[config.mk]
export PLATFORM = ihp-sg13g2
export DESIGN_NAME = dram_buf_scheduler
export DESIGN_NICKNAME = d
export VERILOG_FILES = /design/src/rtl/dram_buf_scheduler.sv
export SDC_FILE = /design/constraint.sdc
export NUM_CORES = 1
export LEC_CHECK = 0
export ABC_AREA = 1
export BUFFER_PORTS_ARGS = -buffer_cell sg13g2_buf_2
export CORE_ASPECT_RATIO = 1.1
export CORE_UTILIZATION = 43
export CTS_CLUSTER_DIAMETER = 80
export DETAILED_ROUTE_END_ITERATION = 7
export HOLD_SLACK_MARGIN = 0.08
export PLACE_DENSITY = 0.77
export SKIP_LAST_GASP = 1
export SLEW_MARGIN = 20
export SYNTH_ARGS = -nofsm -noshare
export SYNTH_HDL_FRONTEND = slang
export SYNTH_SLANG_ARGS = --single-unit
[constraint.sdc]
create_clock -name clk -period 1.25 [get_ports clk]
set_clock_uncertainty 0.2 [all_clocks]
set_input_delay 0.0625 -clock clk [delete_from_list [all_inputs] [get_ports clk]]
set_output_delay 0.0625 -clock clk [all_outputs]
set_load 0.1 [all_outputs]
[src/rtl/dram_buf_scheduler.sv]
// -----------------------------------------------------------------------------
// dram_buf_scheduler
//
// Front-end scheduler for the shared dram_buffer FIFO. Round-robin arbitrates
// NUM_REQ write requesters into the buffer and drains the buffer towards the
// DRAM command path over valid/ready. At most one buffer operation is issued
// per cycle, because the buffer gives writes priority and silently drops a
// read issued in the same cycle. Under continuous write traffic a waiting
// read is forced through after RD_STARVE_MAX write grants.
//
// Ports:
//   clk          clock
//   rst          asynchronous, active-high reset
//   req_valid    per-requester write request
//   req_data     requester i data at [i*WIDTH +: WIDTH]
//   req_ready    one-hot write grant (transfer when req_valid & req_ready)
//   buf_datain   data to buffer datain
//   buf_wr_en    buffer write strobe
//   buf_rd_en    buffer read strobe
//   buf_dataout  buffer registered read data
//   buf_full     buffer full flag
//   buf_empty    buffer empty flag
//   out_valid    drained word available
//   out_data     drained word
//   out_ready    downstream accepts out_data
//   grant_id     index of the last granted requester (registered)
// -----------------------------------------------------------------------------
module dram_buf_scheduler #(
  parameter int WIDTH         = 8,
  parameter int NUM_REQ       = 4,
  parameter int RD_STARVE_MAX = 4
) (
  input  logic                       clk,
  input  logic                       rst,
  input  logic [NUM_REQ-1:0]         req_valid,
  input  logic [NUM_REQ*WIDTH-1:0]   req_data,
  output logic [NUM_REQ-1:0]         req_ready,
  output logic [WIDTH-1:0]           buf_datain,
  output logic                       buf_wr_en,
  output logic                       buf_rd_en,
  input  logic [WIDTH-1:0]           buf_dataout,
  input  logic                       buf_full,
  input  logic                       buf_empty,
  output logic                       out_valid,
  output logic [WIDTH-1:0]           out_data,
  input  logic                       out_ready,
  output logic [$clog2(NUM_REQ)-1:0] grant_id
);

  localparam int PTR_W = $clog2(NUM_REQ);
  localparam int CNT_W = $clog2(RD_STARVE_MAX + 1);

  typedef enum logic [1:0] {
    OP_IDLE,
    OP_WRITE,
    OP_READ
  } op_e;

  op_e              op;
  logic             rd_elig;
  logic             wr_elig;
  logic             rd_pend;
  logic [PTR_W-1:0] rr_ptr;
  logic [PTR_W-1:0] win_idx;
  logic [PTR_W-1:0] ptr_next;
  logic [CNT_W-1:0] starve_cnt;

  // Winner search: scanning from the far end down to rr_ptr and overwriting
  // leaves the first valid requester at or after rr_ptr (modulo NUM_REQ).
  always_comb begin
    // NOTE: every variable gets a default before any conditional write, so
    // no path leaves it unassigned and no latch is inferred.
    win_idx = '0;
    for (int k = NUM_REQ - 1; k >= 0; k--) begin
      int               idx;
      logic [PTR_W-1:0] cand;
      idx = int'(rr_ptr) + k;
      if (idx >= NUM_REQ) idx = idx - NUM_REQ;
      cand = PTR_W'(idx);
      if (req_valid[cand]) win_idx = cand;
    end
  end

  assign ptr_next = (int'(win_idx) == NUM_REQ - 1) ? '0 : win_idx + 1'b1;

  // A read is eligible only when its word can land: nothing in flight and the
  // output register free (or being emptied this cycle).
  assign rd_elig = !buf_empty && !rd_pend && (!out_valid || out_ready);
  assign wr_elig = (|req_valid) && !buf_full;

  // Op select and strobe generation. Reset forces IDLE so no strobe or grant
  // escapes while rst is high.
  always_comb begin
    op         = OP_IDLE;
    req_ready  = '0;
    buf_datain = '0;
    buf_wr_en  = 1'b0;
    buf_rd_en  = 1'b0;
    if (!rst) begin
      if (rd_elig && (!wr_elig || starve_cnt == CNT_W'(RD_STARVE_MAX)))
        op = OP_READ;
      else if (wr_elig)
        op = OP_WRITE;
    end
    case (op)
      OP_WRITE: begin
        req_ready[win_idx] = 1'b1;
        buf_datain         = req_data[win_idx*WIDTH +: WIDTH];
        buf_wr_en          = 1'b1;
      end
      OP_READ:  buf_rd_en = 1'b1;
      default:  ;
    endcase
  end

  // NOTE: sequential state uses non-blocking assignments so every register
  // samples pre-edge values, independent of statement order.
  always_ff @(posedge clk or posedge rst) begin
    if (rst) begin
      out_valid  <= 1'b0;
      out_data   <= '0;
      rd_pend    <= 1'b0;
      rr_ptr     <= '0;
      starve_cnt <= '0;
      grant_id   <= '0;
    end else begin
      if (op == OP_WRITE) begin
        rr_ptr   <= ptr_next;
        grant_id <= win_idx;
      end

      // The buffer presents read data one edge after buf_rd_en; capture it
      // on the following edge. READ requires !rd_pend, so this also clears it.
      rd_pend <= (op == OP_READ);

      // Capture wins over a same-edge downstream accept.
      if (rd_pend) begin
        out_data  <= buf_dataout;
        out_valid <= 1'b1;
      end else if (out_valid && out_ready) begin
        out_valid <= 1'b0;
      end

      // Counts write grants taken while a read was waiting; any read or any
      // cycle without an eligible read restarts the count.
      if (op == OP_WRITE && rd_elig) begin
        if (starve_cnt != CNT_W'(RD_STARVE_MAX))
          starve_cnt <= starve_cnt + 1'b1;
      end else begin
        starve_cnt <= '0;
      end
    end
  end

endmodule

[ihp-sg13g2_excerpts/config.mk]
# Some lines of ihp-sg13g2/config.mk
# The design's config.mk overrides what is set with ?=.
export DONT_USE_CELLS += \
sg13g2_lgcp_1 \
sg13g2_sighold \
sg13g2_slgcp_1 \
sg13g2_dfrbp_2
export IO_PLACER_V ?= Metal2
export IO_PLACER_H ?= Metal3
export CORE_MARGIN ?= 17.5
export PLACE_DENSITY ?= 0.65
export MIN_ROUTING_LAYER    ?= Metal2
export MAX_ROUTING_LAYER    ?= Metal5
[ihp-sg13g2_excerpts/tech.lef]
# Some lines of ihp-sg13g2/lef/sg13g2_tech.lef
LAYER Metal1
  TYPE ROUTING ;
  DIRECTION HORIZONTAL ;
  PITCH 0.42 ;
  WIDTH 0.16 ;
END Metal1
LAYER Metal2
  TYPE ROUTING ;
  DIRECTION VERTICAL ;
  PITCH 0.48 ;
  WIDTH 0.20 ;
END Metal2
LAYER Metal3
  TYPE ROUTING ;
  DIRECTION HORIZONTAL ;
  PITCH 0.42 ;
  WIDTH 0.20 ;
END Metal3
LAYER Metal4
  TYPE ROUTING ;
  DIRECTION VERTICAL ;
  PITCH 0.48 ;
  WIDTH 0.20 ;
END Metal4
LAYER Metal5
  TYPE ROUTING ;
  DIRECTION HORIZONTAL ;
  PITCH 0.42 ;
  WIDTH 0.20 ;
END Metal5
# Some lines of ihp-sg13g2/lef/sg13g2_stdcell.lef
SITE CoreSite
  CLASS CORE ;
  SIZE 0.48 BY 3.78 ;
END CoreSite
[ihp-sg13g2_excerpts/setRC.tcl]
# Some lines of ihp-sg13g2/setRC.tcl
# kohm/um and pF/um, for estimates until the routed wires are extracted.
set_layer_rc -layer Metal2 -resistance 2.53519E-03 -capacitance 1.69121E-04
set_layer_rc -layer Metal3 -resistance 1.54329E-03 -capacitance 1.82832E-04
set_layer_rc -layer Metal4 -resistance 6.31424E-04 -capacitance 1.66454E-04
set_layer_rc -layer Metal5 -resistance 6.84051E-04 -capacitance 8.57431E-05
set_wire_rc -signal -resistance 2.07259E-03 -capacitance 1.73072E-04
set_wire_rc -clock -resistance 2.48603E-03 -capacitance 1.44812E-04
[ihp-sg13g2_excerpts/cells.lib]
/* Parts of the Liberty data used for synthesis and timing (excerpt, values as in the source). It
   holds, for a selection of cell families, the type with the most instances after synthesis (run
   1). It also covers part of the worst setup path after layout (run 1). Delay tables are given for
   some arcs of that path, cut to the rows and columns near its slews and loads. Further tables are
   examples, with their first few index points only. Everything else is left out. */
/* ihp-sg13g2/lib/sg13g2_stdcell_typ_1p20V_25C.lib */
library (sg13g2_stdcell_typ_1p20V_25C) {
  delay_model : table_lookup;
  capacitive_load_unit (1,pf);
  leakage_power_unit : "1pW";
  time_unit : "1ns";
  voltage_unit : "1V";
  nom_temperature : 25;
  nom_voltage : 1.2;
  operating_conditions (sg13g2_stdcell_typ_1p20V_25C) {
    process : 1;
    temperature : 25;
    voltage : 1.2;
  }
  lu_table_template (TIMING_DELAY_7x7ds1) {
    variable_1 : input_net_transition;
    variable_2 : total_output_net_capacitance;
  }
  power_lut_template (passive_POWER_7x1ds1) {
    variable_1 : input_transition_time;
  }
  cell (sg13g2_buf_2) {
    area : 9.072;
    pin (X) {
      direction : "output";
      function : "A";
      timing () {
        related_pin : "A";
        timing_sense : positive_unate;
        timing_type : combinational;
        cell_rise (TIMING_DELAY_7x7ds1) {
          index_1 ("0.0966, 0.174, 0.3294");
          index_2 ("0.001, 0.0468");
          values ( \
            "0.0935084, 0.164723", \
            "0.117733, 0.190429", \
            "0.152792, 0.229717" \
          );
        }
      }
    }
    pin (A) {
      direction : "input";
      capacitance : 0.00261926;
    }
  }
  cell (sg13g2_dfrbpq_1) {
    area : 48.9888;
    cell_leakage_power : 510.516;
    pin (Q) {
      direction : "output";
      function : "IQ";
    }
    pin (CLK) {
      direction : "input";
      capacitance : 0.00276968;
      internal_power () {
        rise_power (passive_POWER_7x1ds1) {
          index_1 ("0.0186, 0.0966");
          values ( \
            "0.0110468, 0.0106605" \
          );
        }
      }
    }
    pin (D) {
      direction : "input";
      capacitance : 0.00141962;
    }
    pin (RESET_B) {
      direction : "input";
      capacitance : 0.00508666;
    }
    ff (IQ,IQN) {
      clear : "RESET_B'";
      clocked_on : "CLK";
      next_state : "D";
    }
  }
  cell (sg13g2_inv_1) {
    area : 5.4432;
    cell_leakage_power : 63.0032;
    pin (Y) {
      direction : "output";
      function : "!(A)";
    }
    pin (A) {
      direction : "input";
      capacitance : 0.00286745;
    }
  }
  cell (sg13g2_inv_8) {
    area : 18.144;
    pin (Y) {
      direction : "output";
      function : "!(A)";
      timing () {
        related_pin : "A";
        timing_sense : negative_unate;
        timing_type : combinational;
        cell_fall (TIMING_DELAY_7x7ds1) {
          index_1 ("0.0186, 0.0966, 0.174, 0.3294");
          index_2 ("0.001, 0.1872, 0.312");
          values ( \
            "0.0159371, 0.0723144, 0.107146", \
            "0.0310848, 0.117886, 0.155919", \
            "0.0387197, 0.151832, 0.196554", \
            "0.0482215, 0.202612, 0.260273" \
          );
        }
      }
    }
    pin (A) {
      direction : "input";
      capacitance : 0.0224507;
    }
  }
  cell (sg13g2_nand2_1) {
    area : 7.2576;
    cell_leakage_power : 81.2456;
    pin (Y) {
      direction : "output";
      function : "!(A*B)";
    }
    pin (A) {
      direction : "input";
      capacitance : 0.00288593;
    }
    pin (B) {
      direction : "input";
      capacitance : 0.00297812;
    }
  }
  cell (sg13g2_nand2_2) {
    area : 10.8864;
    pin (Y) {
      direction : "output";
      function : "!(A*B)";
      timing () {
        related_pin : "B";
        timing_sense : negative_unate;
        timing_type : combinational;
        cell_fall (TIMING_DELAY_7x7ds1) {
          index_1 ("0.0186, 0.0966, 0.174");
          index_2 ("0.001, 0.0468, 0.078");
          values ( \
            "0.0335398, 0.133185, 0.199677", \
            "0.0573555, 0.170153, 0.237361", \
            "0.0707263, 0.201703, 0.271956" \
          );
        }
      }
    }
    pin (A) {
      direction : "input";
      capacitance : 0.00559162;
    }
    pin (B) {
      direction : "input";
      capacitance : 0.00571313;
    }
  }
  cell (sg13g2_nor2_1) {
    area : 7.2576;
    cell_leakage_power : 82.9235;
    pin (Y) {
      direction : "output";
      function : "!(A+B)";
      timing () {
        related_pin : "A";
        timing_sense : negative_unate;
        timing_type : combinational;
        cell_fall (TIMING_DELAY_7x7ds1) {
          index_1 ("0.0186, 0.0966, 0.174");
          index_2 ("0.001, 0.0234");
          values ( \
            "0.025147, 0.0766595", \
            "0.0514367, 0.123247", \
            "0.0665129, 0.158645" \
          );
        }
      }
    }
    pin (A) {
      direction : "input";
      capacitance : 0.00304068;
    }
    pin (B) {
      direction : "input";
      capacitance : 0.00291906;
    }
  }
}
==> Yosys cells after proc, flatten, opt, wreduce, memory -nomap -nowiden <==
Cells that the tools add are included.
{ "totals": {"reg_bits": 17, "input_bits": 49, "out_inout_bits": 25, "wordCells": 78} }
{ "op_classes": {"addsub": 9, "order_cmp": 10, "eq_ne": 6, "n_shift": 1, "muxes": 30, "reduce_logical": 16} }
{ "ops": {"columns": ["operator", "count"], "rows": [
  ["$shiftx A32 B6 Y8", 1],
  ["$mux W2", 11],
  ["$lt A2 B3 Y1 const B", 5],
  ["$mux W1", 10],
  ["$ge A3 B3 Y1 const B", 3],
  ["$bmux W1 S2", 4],
  ["$mux W8", 1],
  ["$sub A2 B1 Y2 const B", 4],
  ["$logic_and A1 B1 Y1", 7],
  ["$add A2 B2 Y3 const B", 2],
  ["$mux W3", 2],
  ["$logic_not A1 Y1", 5],
  ["$eq A2 B1 Y1 const B", 2],
  ["$mux W4", 1],
  ["$reduce_or A4 Y1", 1],
  ["$add A2 B1 Y3 const B", 1],
  ["$add A3 B1 Y3 const B", 1],
  ["$eq A3 B3 Y1 const B", 1],
  ["$ge A2 B3 Y1 const B", 1],
  ["$ne A3 B3 Y1 const B", 1],
  ["$add A2 B1 Y2 const B", 1],
  ["$demux W1 S2", 1],
  ["$eq A2 B2 Y1 const B", 1],
  ["$ge A2 B1 Y1 const B", 1],
  ["3 further kinds", 4]
]} }

==> Longest topological paths before layout <==
Gate-level depths: netlist (run 1).
{ "logic_depth": {"ltp_word": 14, "mapped_depth": 15, "depth_no_buf": 14} }

==> Least setup slack after synthesis (run 1) <==
OpenSTA, ideal clock, no wires.
{ "synth_path": {"kind": "reg2out", "from": "register out_valid", "to": "output port req_ready[3]", "t_arrival_ns": 1.923, "slack_ns": -0.936, "stages_incl_launch_ff": 7, "path_buffers": 0, "path_cell_list": "dfrbpq_1 -> inv_1 -> o21ai_1 -> nor3_1 -> nor3_1 -> inv_1 -> nor3_1"} }
{ "synth_between": {"elab_chain_len": 8} }
{ "synth_lines": {"columns": ["element", "line", "source"], "rows": [
  ["start, declared", "44", "output logic out_valid,"],
  ["start signal, assigned", "120", "out_valid <= 1'b0;"],
  ["start signal, assigned", "139", "out_valid <= 1'b1;"],
  ["start signal, assigned", "141", "out_valid <= 1'b0;"],
  ["$logic_not A1 Y1", "88", "assign rd_elig = !buf_empty && !rd_pend && (!out_valid || out_ready);"],
  ["$logic_or A1 B1 Y1", "88", null],
  ["$logic_and A1 B1 Y1", "88", null],
  ["$logic_and A1 B1 Y1", "100", "if (rd_elig && (!wr_elig || starve_cnt == CNT_W'(RD_STARVE_MAX)))"],
  ["$mux W2", "100", null],
  ["$mux W2", "99", "if (!rst) begin"],
  ["$eq A2 B1 Y1", "105", "case (op)"],
  ["$mux W4", "105", null],
  ["end, declared", "37", "output logic [NUM_REQ-1:0] req_ready,"]
]} }
No other way between the ends.

==> Final worst setup path (run 1) <==
{ "layout_path": {"from": "register rr_ptr[0]", "to": "output port buf_datain[2]"} }
{ "layout_between": {"elab_chain_len": 11, "word_cells_on_any_way": 29, "cone_classes": "add/sub: 7; order compare: 4; shift: 1; mux: 17"} }
{ "layout_lines": {"columns": ["element", "line", "source"], "rows": [
  ["start, declared", "63", "logic [PTR_W-1:0] rr_ptr;"],
  ["start signal, assigned", "128", "rr_ptr <= ptr_next;"],
  ["$add A2 B2 Y3", "77", "idx = int'(rr_ptr) + k;"],
  ["$ge A3 B3 Y1 / $sub A2 B1 Y2 (equally long branches)", "78", "if (idx >= NUM_REQ) idx = idx - NUM_REQ;"],
  ["$mux W2", "78", null],
  ["$bmux W1 S2", "80", "if (req_valid[cand]) win_idx = cand;"],
  ["$mux W1 (not written as such)", "80", null],
  ["$mux W2 (3 in series)", "80", null],
  ["$mux W2 (*)", "80", null],
  ["$shiftx A32 B6 Y8 (*)", "108", "buf_datain = req_data[win_idx*WIDTH +: WIDTH];"],
  ["$mux W8 (*)", "105", null],
  ["end, declared", "38", "output logic [WIDTH-1:0] buf_datain,"]
]} }
Every way passes the cells marked *; elsewhere a longest branch is shown, timed or not. The select of a mux whose other input is x is not followed.

==> The excerpt's cells in the synthesized netlist (run 1) <==
{ "synth_cells_by_type": {"columns": ["lib_cell", "count", "area_um2"], "rows": [
  ["nand2_1", 45, 326.6],
  ["nor2_1", 20, 145.2],
  ["dfrbpq_1", 17, 832.8],
  ["nand2_2", 12, 130.6],
  ["inv_1", 12, 65.3],
  ["buf_2", 4, 36.3],
  ["inv_8", 1, 18.1],
  ["other types (20)", 71, 821.9],
  ["all cells", 182, 2376.9]
]} }

==> Slew, load and delay along the final worst setup path (run 1) <==
Extracted parasitics: loads include the wires, and delays are computed at the effective capacitance, not at the whole load.
{ "layout_path_start": {"kind": "reg2out", "launch_clk_at_ns": 0.1863} }
{ "layout_path_arcs": {"columns": ["lib_cell", "pins", "edges", "input_wire_delay_ns", "input_transition_ns", "fanout", "output_load_pF", "cell_delay_ns"], "rows": [
  ["dfrbpq_2", "CLK->Q", "rise->rise", 0.0000, 0.0419, 8, 0.0588, 0.2668],
  ["inv_8", "A->Y", "rise->fall", 0.0008, 0.1260, 5, 0.0259, 0.0469],
  ["nand2_2", "A->Y", "fall->rise", 0.0001, 0.0321, 1, 0.0064, 0.0320],
  ["nand2_2", "A->Y", "rise->fall", 0.0000, 0.0273, 2, 0.0128, 0.0566],
  ["nand2b_2", "B->Y", "fall->rise", 0.0001, 0.0508, 4, 0.0151, 0.0513],
  ["nor2b_1", "B_N->Y", "rise->rise", 0.0001, 0.0490, 1, 0.0075, 0.1229],
  ["nand2_2", "B->Y", "rise->fall", 0.0001, 0.0810, 2, 0.0104, 0.0751],
  ["a21oi_2", "A2->Y", "fall->rise", 0.0001, 0.0484, 4, 0.0265, 0.1376],
  ["buf_2", "A->X", "rise->rise", 0.0003, 0.1314, 5, 0.0221, 0.1374],
  ["nand3_1", "B->Y", "rise->fall", 0.0002, 0.0578, 1, 0.0042, 0.0861],
  ["nand2_1", "A->Y", "fall->rise", 0.0000, 0.0616, 1, 0.0062, 0.0521],
  ["nor2_1", "A->Y", "rise->fall", 0.0001, 0.0453, 1, 0.0068, 0.0493],
  ["nor2_2", "B->Y", "fall->rise", 0.0001, 0.0354, 1, 0.0178, 0.0889],
  ["buf_16", "A->X", "rise->rise", 0.0001, 0.0902, 1, 0.1048, 0.1107]
]} }
{ "layout_path_end": {"t_arrival_ns": 1.5037, "required_ns": 0.9875, "slack_ns": -0.5162} }

==> results.rst, run 1 <==
.. list-table::
   :header-rows: 1

   * - Metric
     - Value
   * - Outcome
     - complete, but fails checks
   * - Violations in the final reports
     - negative setup slack
   * - Area added between synthesis and finish
     - 83.74%
   * - Post-Route WL
     - 6.916 mm
   * - Die width
     - 105.9 µm
   * - Num CTS Buffers
     - 5
   * - GR Util Metal4
     - 0.2862%
   * - Via total after detailed routing
     - 1585
   * - Wire length of the first global-routing pass
     - 10.61 mm
   * - Proportion of layout cells with a drive suffix above 1
     - 47.19%
   * - Top-level I/O count
     - 74
   * - Number of tap instances
     - 0
   * - Clock network fraction of design power
     - 6.3%
   * - Per-cell routed wire length
     - 21.61 µm
   * - Arrival time reported for the critical path endpoint
     - 1.50 ns
   * - Post-synthesis cell count
     - 182
   * - Per-cell via count in the routed design
     - 4.953
   * - Mux cell area share after synthesis
     - 6.107%
   * - Total global-route track usage
     - 8.128%
   * - Number of global-route vias before repair
     - 1677
   * - Required time of the worst setup path
     - 0.99 ns
   * - Hold Violations, Final
     - 0
   * - Number of detailed-route iterations in the first pass
     - 4
   * - Detailed placement HPWL
     - 5.356 mm
   * - Worst-path clk slew
     - 0.04 ns
   * - Most heavily used metal layer in global routing
     - Metal2
   * - Max-Cap Viols
     - 0
   * - Metal3 track utilization from global routing
     - 12.69%
   * - Count of standard-cell rows
     - 20
   * - Placer Congestion
     - 0.5853
   * - Antenna diode count
     - 0
   * - Core Area
     - 5334 µm²
   * - Layout filler cell count
     - 192
   * - Synth cell types
     - 27
   * - Proportion of power drawn by flip-flops and latches
     - 21.6%
   * - Type of element launching the critical path
     - flip-flop
   * - Final Instance Count excl. Fillers
     - 320
   * - Largest net degree at the start of global routing
     - 9
   * - Time the worst path needs with I/O delays and setup
     - 1.766 ns
   * - Crit Path Max Fanout
     - 8
   * - Number of nets produced by synthesis
     - 231
   * - Classification of the worst setup path
     - reg2out
   * - Die Y-Extent
     - 113.0 µm
   * - Fraction of power spent switching nets
     - 46.34%
   * - Kind of end point of the critical path
     - primary output
   * - Rel. slew slack
     - 90.87%
   * - Power per cell area
     - 1033 nW/µm²
   * - Area of the mapped netlist
     - 2377 µm²
   * - Remaining Overflow, GRT
     - 0
   * - Number of buffers between clock root and the deepest sink
     - 2
   * - Xor/xnor cell area share of the yosys netlist
     - 1.832%
   * - Simple-gate area share of the yosys netlist
     - 44.50%
   * - Synth Area per Inst
     - 13.06 µm²
   * - Number of I/O port buffers
     - 73
   * - Clock Latency Late Sink
     - 0.18 ns
   * - Complex-gate fraction of the synthesized area
     - 3.664%
   * - Number of remaining DRC errors
     - 0
   * - Total Power Consumption
     - 4.511 mW
   * - Cell count after placement
     - 285
   * - Metal2 track demand over resource in global routing
     - 20.48%
   * - H-tree depth reported by CTS
     - 2
   * - Combinational power share
     - 72.2%
   * - Hold Path Class
     - reg2reg
   * - Clock tree from TritonCTS
     - built
   * - Starting density of the core
     - 44.56%
   * - Achievable clock frequency
     - 566.2 MHz
   * - Switching pwr
     - 2.090 mW
   * - Final number of setup-violating endpoints
     - 20
   * - RSZ-0062 raised after global routing
     - yes
   * - Post-route setup slack
     - -0.5162 ns
   * - CTS Sinks
     - 17
   * - Total die area
     - 11960 µm²
   * - Internal power component
     - 2.420 mW
   * - Slew @ Worst Pin
     - 0.2289 ns
   * - Sequential share of the synthesized area
     - 35.04%
   * - Combinational family with the most area after synthesis
     - simple AND/OR/NAND/NOR gates
   * - Yosys Warn Count
     - 1
   * - Leakage component of the power
     - 118.7 nW
   * - Number of register bits inferred by synthesis
     - 17
   * - IR Drop Worst-Case VDD
     - 18.17 mV
   * - Remaining antenna violation count after routing
     - 0
   * - Final period utilization
     - 141.3%
   * - Number of max-fanout violations in the final report
     - 0
   * - Number of slew-limit violations in the final report
     - 0
   * - Initial antenna violation count
     - 0
   * - NumNets Final
     - 368
   * - Clock root buffer master
     - sg13g2_buf_4
   * - Number of design-rule violations left by the first detailed-router iteration
     - 82
## path summary, 6_finish.rpt
path,startpoint,to,slack [ns],depth (start not counted)
hold / removal,grant_id[0]$_DFFE_PP0P_,grant_id[0]$_DFFE_PP0P_,0.11,1
setup / recovery,rr_ptr[0]$_DFFE_PP0P_,buf_datain[2],-0.52,13
min in group asynchronous,rst,out_valid$_DFFE_PP0P_,0.49,3
hold reg to reg,grant_id[0]$_DFFE_PP0P_,grant_id[0]$_DFFE_PP0P_,0.11,1
max in group asynchronous,rst,out_data[3]$_DFFE_PP0P_,0.16,4
setup reg to reg,rr_ptr[0]$_DFFE_PP0P_,rr_ptr[1]$_DFFE_PP0P_,-0.24,13
## registers in the layout (all words and copies together) (netlist names)
| register | cells |
|---|---|
| rd_pend | 1 |
| starve_cnt | 3 |
| rr_ptr | 2 |
| out_data | 8 |
| grant_id | 2 |
| out_valid | 1 |
## per-stage QoR
stage / util [%] / worst slack [ns] / setup TNS, ns / hold slack (ns) / instance area, µm²
6_report: 81.87 / -0.5162 / -6.420 / 0.1149 / 4367
5_1_grt: 81.87 / -0.6451 / -8.945 / 0.1263 / 4367
4_1_cts: 80.41 / -0.4914 / -6.263 / 0.08926 / 4289
3_5_place_dp: 72.79 / -0.2973 / -3.703 / 0.05676 / 3883
3_3_place_gp: 72.79 / -0.2781 / -3.281 / 0.06095 / 3883
2_1_floorplan: - / -0.3475 / -3.815 / -0.008315 / 2486
## kinds of logic after synthesis
| logic type | count (synthesis) |
|---|---|
| and+or+nand+nor | 125 |
| buffers and inverters | 21 |
| DFF | 17 |
| AOI/OAI and AO/OA | 8 |
| muxes | 8 |
| xor gates and xnor gates | 3 |
## layout by cell type, fill, tap and decap left out, types with 6 or more instances in the layout
cell type	n
sg13g2_mux2_1	8
sg13g2_buf_4	8
sg13g2_buf_16	15
sg13g2_nand2_2	19
sg13g2_nand2_1	38
sg13g2_nor2_1	13
sg13g2_nor2_2	12
sg13g2_inv_1	11
sg13g2_buf_1	36
sg13g2_nor2b_2	6
sg13g2_buf_2	67
sg13g2_dlygate4sd3_1	11
sg13g2_dfrbpq_1	13
sg13g2_nand3_1	26
## critical path: stages (launching register included)
cell	delay, ns
sg13g2_dfrbpq_2	0.27
sg13g2_inv_8	0.05
sg13g2_nand2_2	0.03
sg13g2_nand2_2	0.06
sg13g2_nand2b_2	0.05
sg13g2_nor2b_1	0.12
sg13g2_nand2_2	0.08
sg13g2_a21oi_2	0.14
sg13g2_buf_2	0.14
sg13g2_nand3_1	0.09
sg13g2_nand2_1	0.05
sg13g2_nor2_1	0.05
sg13g2_nor2_2	0.09
sg13g2_buf_16	0.11
## power by group through the flow
stage                     logic (mW)  clock network (mW)  registers, mW
after floorplan                 1.74                   0           1.27
after global placement          2.98                   0          0.971
after detailed placement        3.03                   0          0.979
after CTS                       3.14               0.289          0.973
after global routing            3.49               0.315          0.983
final                           3.25               0.282          0.974
## Yosys cell counts, drive strengths merged
master | number | area share (%)
a21o | 1 | 0.53
nor3 | 4 | 1.5
a21oi | 5 | 2.4
and2 | 2 | 0.76
inv | 14 | 3.8
nand3b | 1 | 0.53
xnor2 | 1 | 0.61
xor2 | 2 | 1.2
dfrbpq | 17 | 35
nor2 | 25 | 8.4
nand4 | 1 | 0.46
buf | 7 | 5.0
nand2b | 2 | 0.99
nor2b | 7 | 2.7
mux2 | 8 | 6.1
nand3 | 26 | 9.9
nand2 | 57 | 19
o21ai | 2 | 0.76
## area by class of cell
type	instances	area, µm²	share of cell area, %
Timing Repair Buffer	137	1891	43.29
Multi-Input combinational cell	144	1439	32.95
Sequential cell	17	840.1	19.24
Inverter	14	108.9	2.493
Clock buffer	5	72.58	1.662
Clock inverter	3	16.33	0.3739
## repair_timing
item / in CTS / in global routing
gates resized for setup: 9 / 10
pin swaps: 5 / 3
hold buffers: 11 / 0
setup buffers: 16 / 5
setup endpoints to repair: 18 / 19
endpoints found under the hold margin: 18 / 0
## routing by layer
layer   vias up  routed length (µm)
Metal2      673                3582
Metal3       43                3064
Metal1      869                   -
Metal4        0                 270
Metal5        -                   0
Power figures use the tool's default switching activity.
==> run 2, diff against run 1 <==
--- a/config.mk
+++ b/config.mk
@@ -8,6 +8,7 @@
 export ABC_AREA = 1
 export BUFFER_PORTS_ARGS = -buffer_cell sg13g2_buf_2
 export CORE_ASPECT_RATIO = 1.1
+export CORE_MARGIN = 20
 export CORE_UTILIZATION = 43
 export CTS_CLUSTER_DIAMETER = 80
 export DETAILED_ROUTE_END_ITERATION = 7
==> run 2 against run 1 <==
  * The run still ends with negative setup slack unresolved
  * Die area grew 9.4%
  * Fmax fell by 3.1%
  * Combinational power increased by 3%
  * Count of clock-buffer cells in the layout did not move
  * First-iteration DRC count increased by 21%
  * Power is 3.0% higher
  * Critical path type unchanged
  * Critical endpoint is now buf_datain[0]
==> results.rst, run 2 (synthesized netlist as in run 1, its figures left out) <==
.. list-table::
   :header-rows: 1

   * - Metric
     - Value
   * - Endpoint of the worst-slack reg-to-reg timing path
     - rr_ptr[1]$_DFFE_PP0P_
   * - Time the worst path needs with I/O delays and setup
     - 1.823 ns
   * - IR Drop Worst-Case VDD
     - 7.983 mV
   * - Initial antenna violation count
     - 0
   * - Via total after detailed routing
     - 1641
   * - Top-level I/O count
     - 74
   * - Hold Path Origin
     - out_ready
   * - Placer Congestion
     - 0.5971
   * - Post-Route WL
     - 7.875 mm
   * - Number of tap instances
     - 0
   * - Max-Cap Viols
     - 0
   * - Rel. slew slack
     - 91.06%
   * - Kind of end point of the critical path
     - primary output
   * - Per-cell routed wire length
     - 25.08 µm
   * - Most common cell after layout, fill and taps aside
     - sg13g2_buf_2
   * - Hold Violations, Final
     - 0
   * - Clock root buffer master
     - sg13g2_buf_4
   * - Number of I/O port buffers
     - 73
   * - Depth of the most critical reg-to-reg path
     - 12
   * - Per-cell via count in the routed design
     - 5.226
   * - Detailed placement HPWL
     - 5.505 mm
   * - Num CTS Buffers
     - 5
   * - Violations in the final reports
     - negative setup slack
   * - CTS Sinks
     - 17
   * - Number of detailed-route iterations in the first pass
     - 4
   * - Cell chain of the critical path
     - inv_8 > nand2_2 > nand2_2 > nand2b_2 > nor2b_1 > nand2_2 > nand2_1 > nand2_2 > nor2_2 > nand2_1 > nand2_1 > nor2_1 > nor2b_2 > buf_16
   * - Power per cell area
     - 1084 nW/µm²
   * - Commonest cells after routing, fill and taps aside
     - sg13g2_buf_2 (68), sg13g2_nand2_1 (37), sg13g2_buf_1 (33)
   * - NumNets Final
     - 362
   * - Remaining Overflow, GRT
     - 0
   * - Sink of the worst hold path
     - out_valid$_DFFE_PP0P_
   * - Count of standard-cell rows
     - 19
   * - Layout filler cell count
     - 169
   * - H-tree depth reported by CTS
     - 2
   * - Multi-input gate area
     - 1455 µm²
   * - Total non-filler cell area in the finished layout
     - 4286 µm²
   * - Clock tree from TritonCTS
     - built
   * - Slew @ Worst Pin
     - 0.2242 ns
   * - Leakage component of the power
     - 106.4 nW
   * - Required time of the worst setup path
     - 0.99 ns
   * - Die width
     - 110.9 µm
   * - Outcome
     - complete, but fails checks
   * - Post-route setup slack
     - -0.5734 ns
   * - Total die area
     - 13080 µm²
   * - Cell type of the slowest stage on the worst timing path
     - sg13g2_dfrbpq_2
   * - Die Y-Extent
     - 118.0 µm
   * - Achievable clock frequency
     - 548.4 MHz
   * - Wire length of the first global-routing pass
     - 11.25 mm
   * - Starting density of the core
     - 46.90%
   * - Final cell utilization of the core
     - 84.57%
   * - Crit Path Max Fanout
     - 8
   * - Sequential cell area
     - 836.4 µm²
   * - Reg2Reg Setup Slack
     - -0.31 ns
   * - Clock Latency Late Sink
     - 0.19 ns
   * - Classification of the worst setup path
     - reg2out
   * - Number of slew-limit violations in the final report
     - 0
   * - RSZ-0062 raised after global routing
     - yes
   * - Final number of setup-violating endpoints
     - 21
   * - Routed Metal3 length
     - 3.504 mm
   * - Number of design-rule violations left by the first detailed-router iteration
     - 99
   * - Number of global-route vias before repair
     - 1656
   * - Placed Area
     - 3823 µm²
   * - Largest net degree at the start of global routing
     - 9
   * - Registers with the most flip-flops
     - out_data: 8 flops, starve_cnt: 3 flops
   * - Type of element launching the critical path
     - flip-flop
   * - Proportion of layout cells with a drive suffix above 1
     - 48.09%
   * - Antenna diode count
     - 0
   * - Number of max-fanout violations in the final report
     - 0
   * - Worst slack after detailed placement
     - -0.3364 ns
   * - Hold Path Class
     - in2reg
   * - Most numerous cell on the critical path
     - sg13g2_nand2_2
   * - Flip-flop count of the largest register after layout
     - 8
   * - Reg-to-reg startpoint
     - rr_ptr[0]$_DFFE_PP0P_
   * - Summed negative setup slack over all endpoints
     - -7.390 ns
   * - Final period utilization
     - 145.9%
   * - Number of remaining DRC errors
     - 0
   * - Number of buffers between clock root and the deepest sink
     - 2
   * - Highest cell delay on the worst timing path
     - 0.28 ns
   * - Largest reg by FF count
     - out_data
   * - Arrival time reported for the critical path endpoint
     - 1.56 ns
   * - Worst-path clk slew
     - 0.04 ns
   * - Wire length on Metal2
     - 4.125 mm
   * - Total Metal4 wirelength after detailed routing
     - 245 µm
   * - Remaining antenna violation count after routing
     - 0
   * - Total global-route track usage
     - 8.030%
   * - Worst hold stages
     - 5
   * - Area added between synthesis and finish
     - 80.31%
   * - Core Area
     - 5068 µm²
## run 2: cell count changes in the layout (fill, tap and decap cells not counted), sizes merged
cell         change
buf              -5
dlygate4sd3      -1
## run 2: critical path, delay by kind of cell, from the launching register on
family / cells / cell delay (ns)
flops: 1 / 0.28
simple gates: 12 / 0.93
buf+inv: 2 / 0.16
## run 2: metal layers
| layer | track usage [%] | part of all wire (%) | vias up |
|---|---|---|---|
| Metal1 | - | - | 858 |
| Metal2 | 20.37 | 52 | 741 |
| Metal3 | 12.72 | 44 | 42 |
| Metal4 | 0 | 3.1 | 0 |
| Metal5 | 0 | 0 | - |
## run 2: what timing repair did
action / in CTS / in global routing
endpoints found under the setup margin: 17 / 22
hold endpoints to repair: 17 / 0
pin swaps: 10 / 10
resized for setup: 10 / 16
hold buffers: 10 / 0
setup buffers: 14 / 8
## run 2: worst max path at each step
stage                                     start             to  slack [ns]
after floorplan           rr_ptr[0]$_DFFE_PP0P_  buf_datain[1]       -0.35
after global placement    rr_ptr[0]$_DFFE_PP0P_  buf_datain[7]       -0.31
after detailed placement  rr_ptr[0]$_DFFE_PP0P_  buf_datain[7]       -0.34
after CTS                 rr_ptr[0]$_DFFE_PP0P_  buf_datain[1]       -0.48
after global routing      rr_ptr[0]$_DFFE_PP0P_  buf_datain[7]       -0.68
final                     rr_ptr[0]$_DFFE_PP0P_  buf_datain[0]       -0.57
## run 2: where the power goes
group / internal [mW] / total (mW) / switching (mW)
Clock: 0.154 / 0.300 / 0.145
Combinational: 1.41 / 3.36 / 1.96
Sequential: 0.900 / 0.983 / 0.0834
## run 2: area by class of cell
| type | count | share of cell area (%) |
|---|---|---|
| Timing Repair Buffer | 131 | 41.91 |
| Multi-Input combinational cell | 144 | 33.95 |
| Inverter | 14 | 2.540 |
| Sequential cell | 17 | 19.52 |
| Clock inverter | 3 | 0.3810 |
| Clock buffer | 5 | 1.693 |
## run 2: through the flow
stage | hold slack [ns] | power [mW] | instances
final | 0.1124 | 4.647 | 314
after global routing | 0.1185 | 4.904 | 314
after detailed placement | 0.05555 | 3.956 | 283
after floorplan | -0.008315 | 3.016 | 182
after global placement | 0.05213 | 3.909 | 283
after CTS | 0.09390 | 4.422 | 315
==> run 3, diff against run 2 <==
--- a/config.mk
+++ b/config.mk
@@ -12,9 +12,9 @@
 export CORE_UTILIZATION = 43
 export CTS_CLUSTER_DIAMETER = 80
 export DETAILED_ROUTE_END_ITERATION = 7
+export GPL_TIMING_DRIVEN = 0
 export HOLD_SLACK_MARGIN = 0.08
 export PLACE_DENSITY = 0.77
-export SKIP_LAST_GASP = 1
 export SLEW_MARGIN = 20
 export SYNTH_ARGS = -nofsm -noshare
 export SYNTH_HDL_FRONTEND = slang
==> run 3 against run 2 <==
  * The run still ends with negative setup slack unresolved
  * Utilization increased by 1.8 points
  * First-iteration DRC count decreased by 17%
  * Register-to-register slack about the same
  * Count of clock-buffer cells in the layout unchanged
  * Global-route usage decreased by 0.12 points
  * Cell count increased by 1.3%
  * Power increased by 12%
  * Hold slack got worse by 0.10 ns
  * Non-clock buffer count increased by 4
  * Die area unchanged
  * Largest cell class unchanged
  * Largest power group unchanged
==> results.rst, run 3 (synthesized netlist as in run 1, its figures left out) <==
.. list-table::
   :header-rows: 1

   * - Metric
     - Value
   * - Outcome
     - complete, but fails checks
   * - Violations in the final reports
     - negative setup slack
   * - Switching pwr
     - 2.397 mW
   * - Proportion of power drawn by flip-flops and latches
     - 18.5%
   * - Reg2Reg Setup Slack
     - -0.31 ns
   * - Number of slew-limit violations in the final report
     - 0
   * - Worst-path clk slew
     - 0.04 ns
   * - Internal power component
     - 2.812 mW
   * - Number of tap instances
     - 0
   * - Number of max-fanout violations in the final report
     - 0
   * - Number of remaining DRC errors
     - 0
   * - Total global-route track usage
     - 7.912%
   * - Arrival time reported for the critical path endpoint
     - 1.59 ns
   * - Worst hold slack
     - 0.01042 ns
   * - Post-route setup slack
     - -0.6003 ns
   * - RSZ-0062 raised after global routing
     - yes
   * - Depth of the most critical reg-to-reg path
     - 17
   * - Classification of the worst setup path
     - reg2out
   * - Proportion of layout cells with a drive suffix above 1
     - 53.46%
   * - Total Metal4 wirelength after detailed routing
     - 396 µm
   * - Wire length on Metal2
     - 4.195 mm
   * - Crit Path Max Fanout
     - 8
   * - Wire length of the first global-routing pass
     - 11.27 mm
   * - Commonest cells after routing, fill and taps aside
     - sg13g2_buf_2 (68), sg13g2_nand2_1 (35), sg13g2_buf_1 (29)
   * - Clock network fraction of design power
     - 5.7%
   * - H-tree depth reported by CTS
     - 2
   * - Type of element launching the critical path
     - flip-flop
   * - Die width
     - 110.9 µm
   * - Number of global-route vias before repair
     - 1653
   * - Power per cell area
     - 1191 nW/µm²
   * - Registers with the most flip-flops
     - out_data: 8 flops, starve_cnt: 3 flops
   * - Die Y-Extent
     - 118.0 µm
   * - Total die area
     - 13080 µm²
   * - Starting density of the core
     - 46.90%
   * - Max-Cap Viols
     - 0
   * - Remaining Overflow, GRT
     - 0
   * - Per-cell routed wire length
     - 25.76 µm
   * - Most common cell after layout, fill and taps aside
     - sg13g2_buf_2
   * - Clock Latency Late Sink
     - 0.18 ns
   * - Leakage component of the power
     - 100.5 nW
   * - Highest cell delay on the worst timing path
     - 0.21 ns
   * - Kind of end point of the critical path
     - primary output
   * - Antenna diode count
     - 0
   * - Fraction of power spent switching nets
     - 46.02%
   * - Final period utilization
     - 148.0%
   * - Routed Metal3 length
     - 3.599 mm
   * - Top-level I/O count
     - 74
   * - Hold Violations, Final
     - 0
   * - Number of design-rule violations left by the first detailed-router iteration
     - 82
   * - Slew @ Worst Pin
     - 0.2403 ns
   * - Post-Route WL
     - 8.191 mm
   * - Total Power Consumption
     - 5.209 mW
   * - Largest net degree at the start of global routing
     - 9
   * - Clock tree from TritonCTS
     - built
   * - Final number of setup-violating endpoints
     - 18
   * - Cell count along the critical path
     - 17
   * - Worst hold stages
     - 4
   * - Number of detailed-route iterations in the first pass
     - 4
   * - Time the worst path needs with I/O delays and setup
     - 1.850 ns
   * - Largest reg by FF count
     - out_data
   * - Flip-flop count of the largest register after layout
     - 8
   * - Initial antenna violation count
     - 0
   * - Cell chain of the critical path
     - buf_16 > inv_16 > nand2_2 > nand2_2 > nor2_2 > nor2_2 > nand2_2 > nand2_2 > nand2_2 > nand2_2 > buf_2 > nor2_2 > nand2_1 > nand2_1 > nor2_2 > nor2b_2 > buf_8
   * - CTS Sinks
     - 17
   * - Core Area
     - 5068 µm²
   * - Achievable clock frequency
     - 540.5 MHz
   * - Top cell family by delay on the critical path
     - simple AND/OR/NAND/NOR gates
   * - Number of I/O port buffers
     - 73
   * - Hold Path Class
     - in2reg
   * - Remaining antenna violation count after routing
     - 0
   * - Combinational power share
     - 75.8%
   * - Layout filler cell count
     - 169
   * - Cell type of the slowest stage on the worst timing path
     - sg13g2_dfrbpq_2
   * - Area added between synthesis and finish
     - 84.05%
   * - Combined buffer and inverter count along the critical path
     - 4
   * - Total non-filler cell area in the finished layout
     - 4375 µm²
   * - Placer Congestion
     - 0.5823
   * - Num CTS Buffers
     - 5
   * - IR Drop Worst-Case VDD
     - 22.50 mV
   * - Rel. slew slack
     - 90.42%
   * - Clock root buffer master
     - sg13g2_buf_4
   * - Final cell utilization of the core
     - 86.32%
   * - Number of buffers between clock root and the deepest sink
     - 2
   * - Per-cell via count in the routed design
     - 5.434
   * - Required time of the worst setup path
     - 0.99 ns
   * - Via total after detailed routing
     - 1728
   * - Detailed placement HPWL
     - 5.281 mm
   * - Count of standard-cell rows
     - 19
   * - NumNets Final
     - 366
   * - Most numerous cell on the critical path
     - sg13g2_nand2_2
   * - Cts hold-fix bufs
     - 11
   * - Placed Area
     - 3228 µm²
-- run 3: layout make-up --
cell class	instances	area, µm²	share of cell area (%)
timing repair buffer	129	1689	38.61
sequential	17	841.9	19.25
buffer	6	141.5	3.235
multi-input combinational	144	1488	34.01
clock inverter	3	16.33	0.3733
clock buffer	5	72.58	1.659
inverter	14	125.2	2.862
-- run 3: final timing paths --
path,startpoint,to
worst max-delay path,rr_ptr[0]$_DFFE_PP0P_,buf_datain[5]
worst min-delay path,buf_empty,rd_pend$_DFF_PP0_
worst max register to register,rr_ptr[0]$_DFFE_PP0P_,rr_ptr[1]$_DFFE_PP0P_
worst min register to register,grant_id[1]$_DFFE_PP0P_,grant_id[1]$_DFFE_PP0P_
max in group asynchronous,rst,rd_pend$_DFF_PP0_
min in group asynchronous,rst,rr_ptr[1]$_DFFE_PP0P_
-- run 3: power by group through the flow --
| stage | logic, mW | registers (mW) | clock network, mW |
|---|---|---|---|
| floorplan | 1.74 | 1.27 | 0 |
| global placement | 2.51 | 0.962 | 0 |
| detailed placement | 2.61 | 0.965 | 0 |
| CTS | 3.55 | 0.962 | 0.289 |
| global route | 4.14 | 0.971 | 0.316 |
| finish | 3.95 | 0.964 | 0.298 |
-- run 3: timing repair --
item,in CTS,in global routing
setup endpoints to repair,21,22
setup buffers,29,9
pin swaps,21,18
resized for setup,69,22
hold endpoints to repair,14,1
-- run 3: worst min-delay path, cell delays in order --
cell           delay (ns)
sg13g2_buf_2         0.06
sg13g2_nor3_2        0.05
sg13g2_buf_2         0.07
sg13g2_and2_2        0.11
-- run 3: metal layers --
metal,part of all wire [%],up-vias,GRT usage [%]
Metal1,-,870,-
Metal2,51,792,19.78
Metal3,44,66,12.75
Metal4,4.8,0,0
Metal5,0,-,0
-- run 3: through the flow --
stage	std cells	worst slack, ns	TNS (ns)
after global routing	318	-0.7110	-8.858
after floorplan	182	-0.3475	-3.815
after global placement	255	-0.4366	-5.258
after detailed placement	266	-0.7179	-8.466
after CTS	314	-0.5517	-7.065
final	318	-0.6003	-7.191
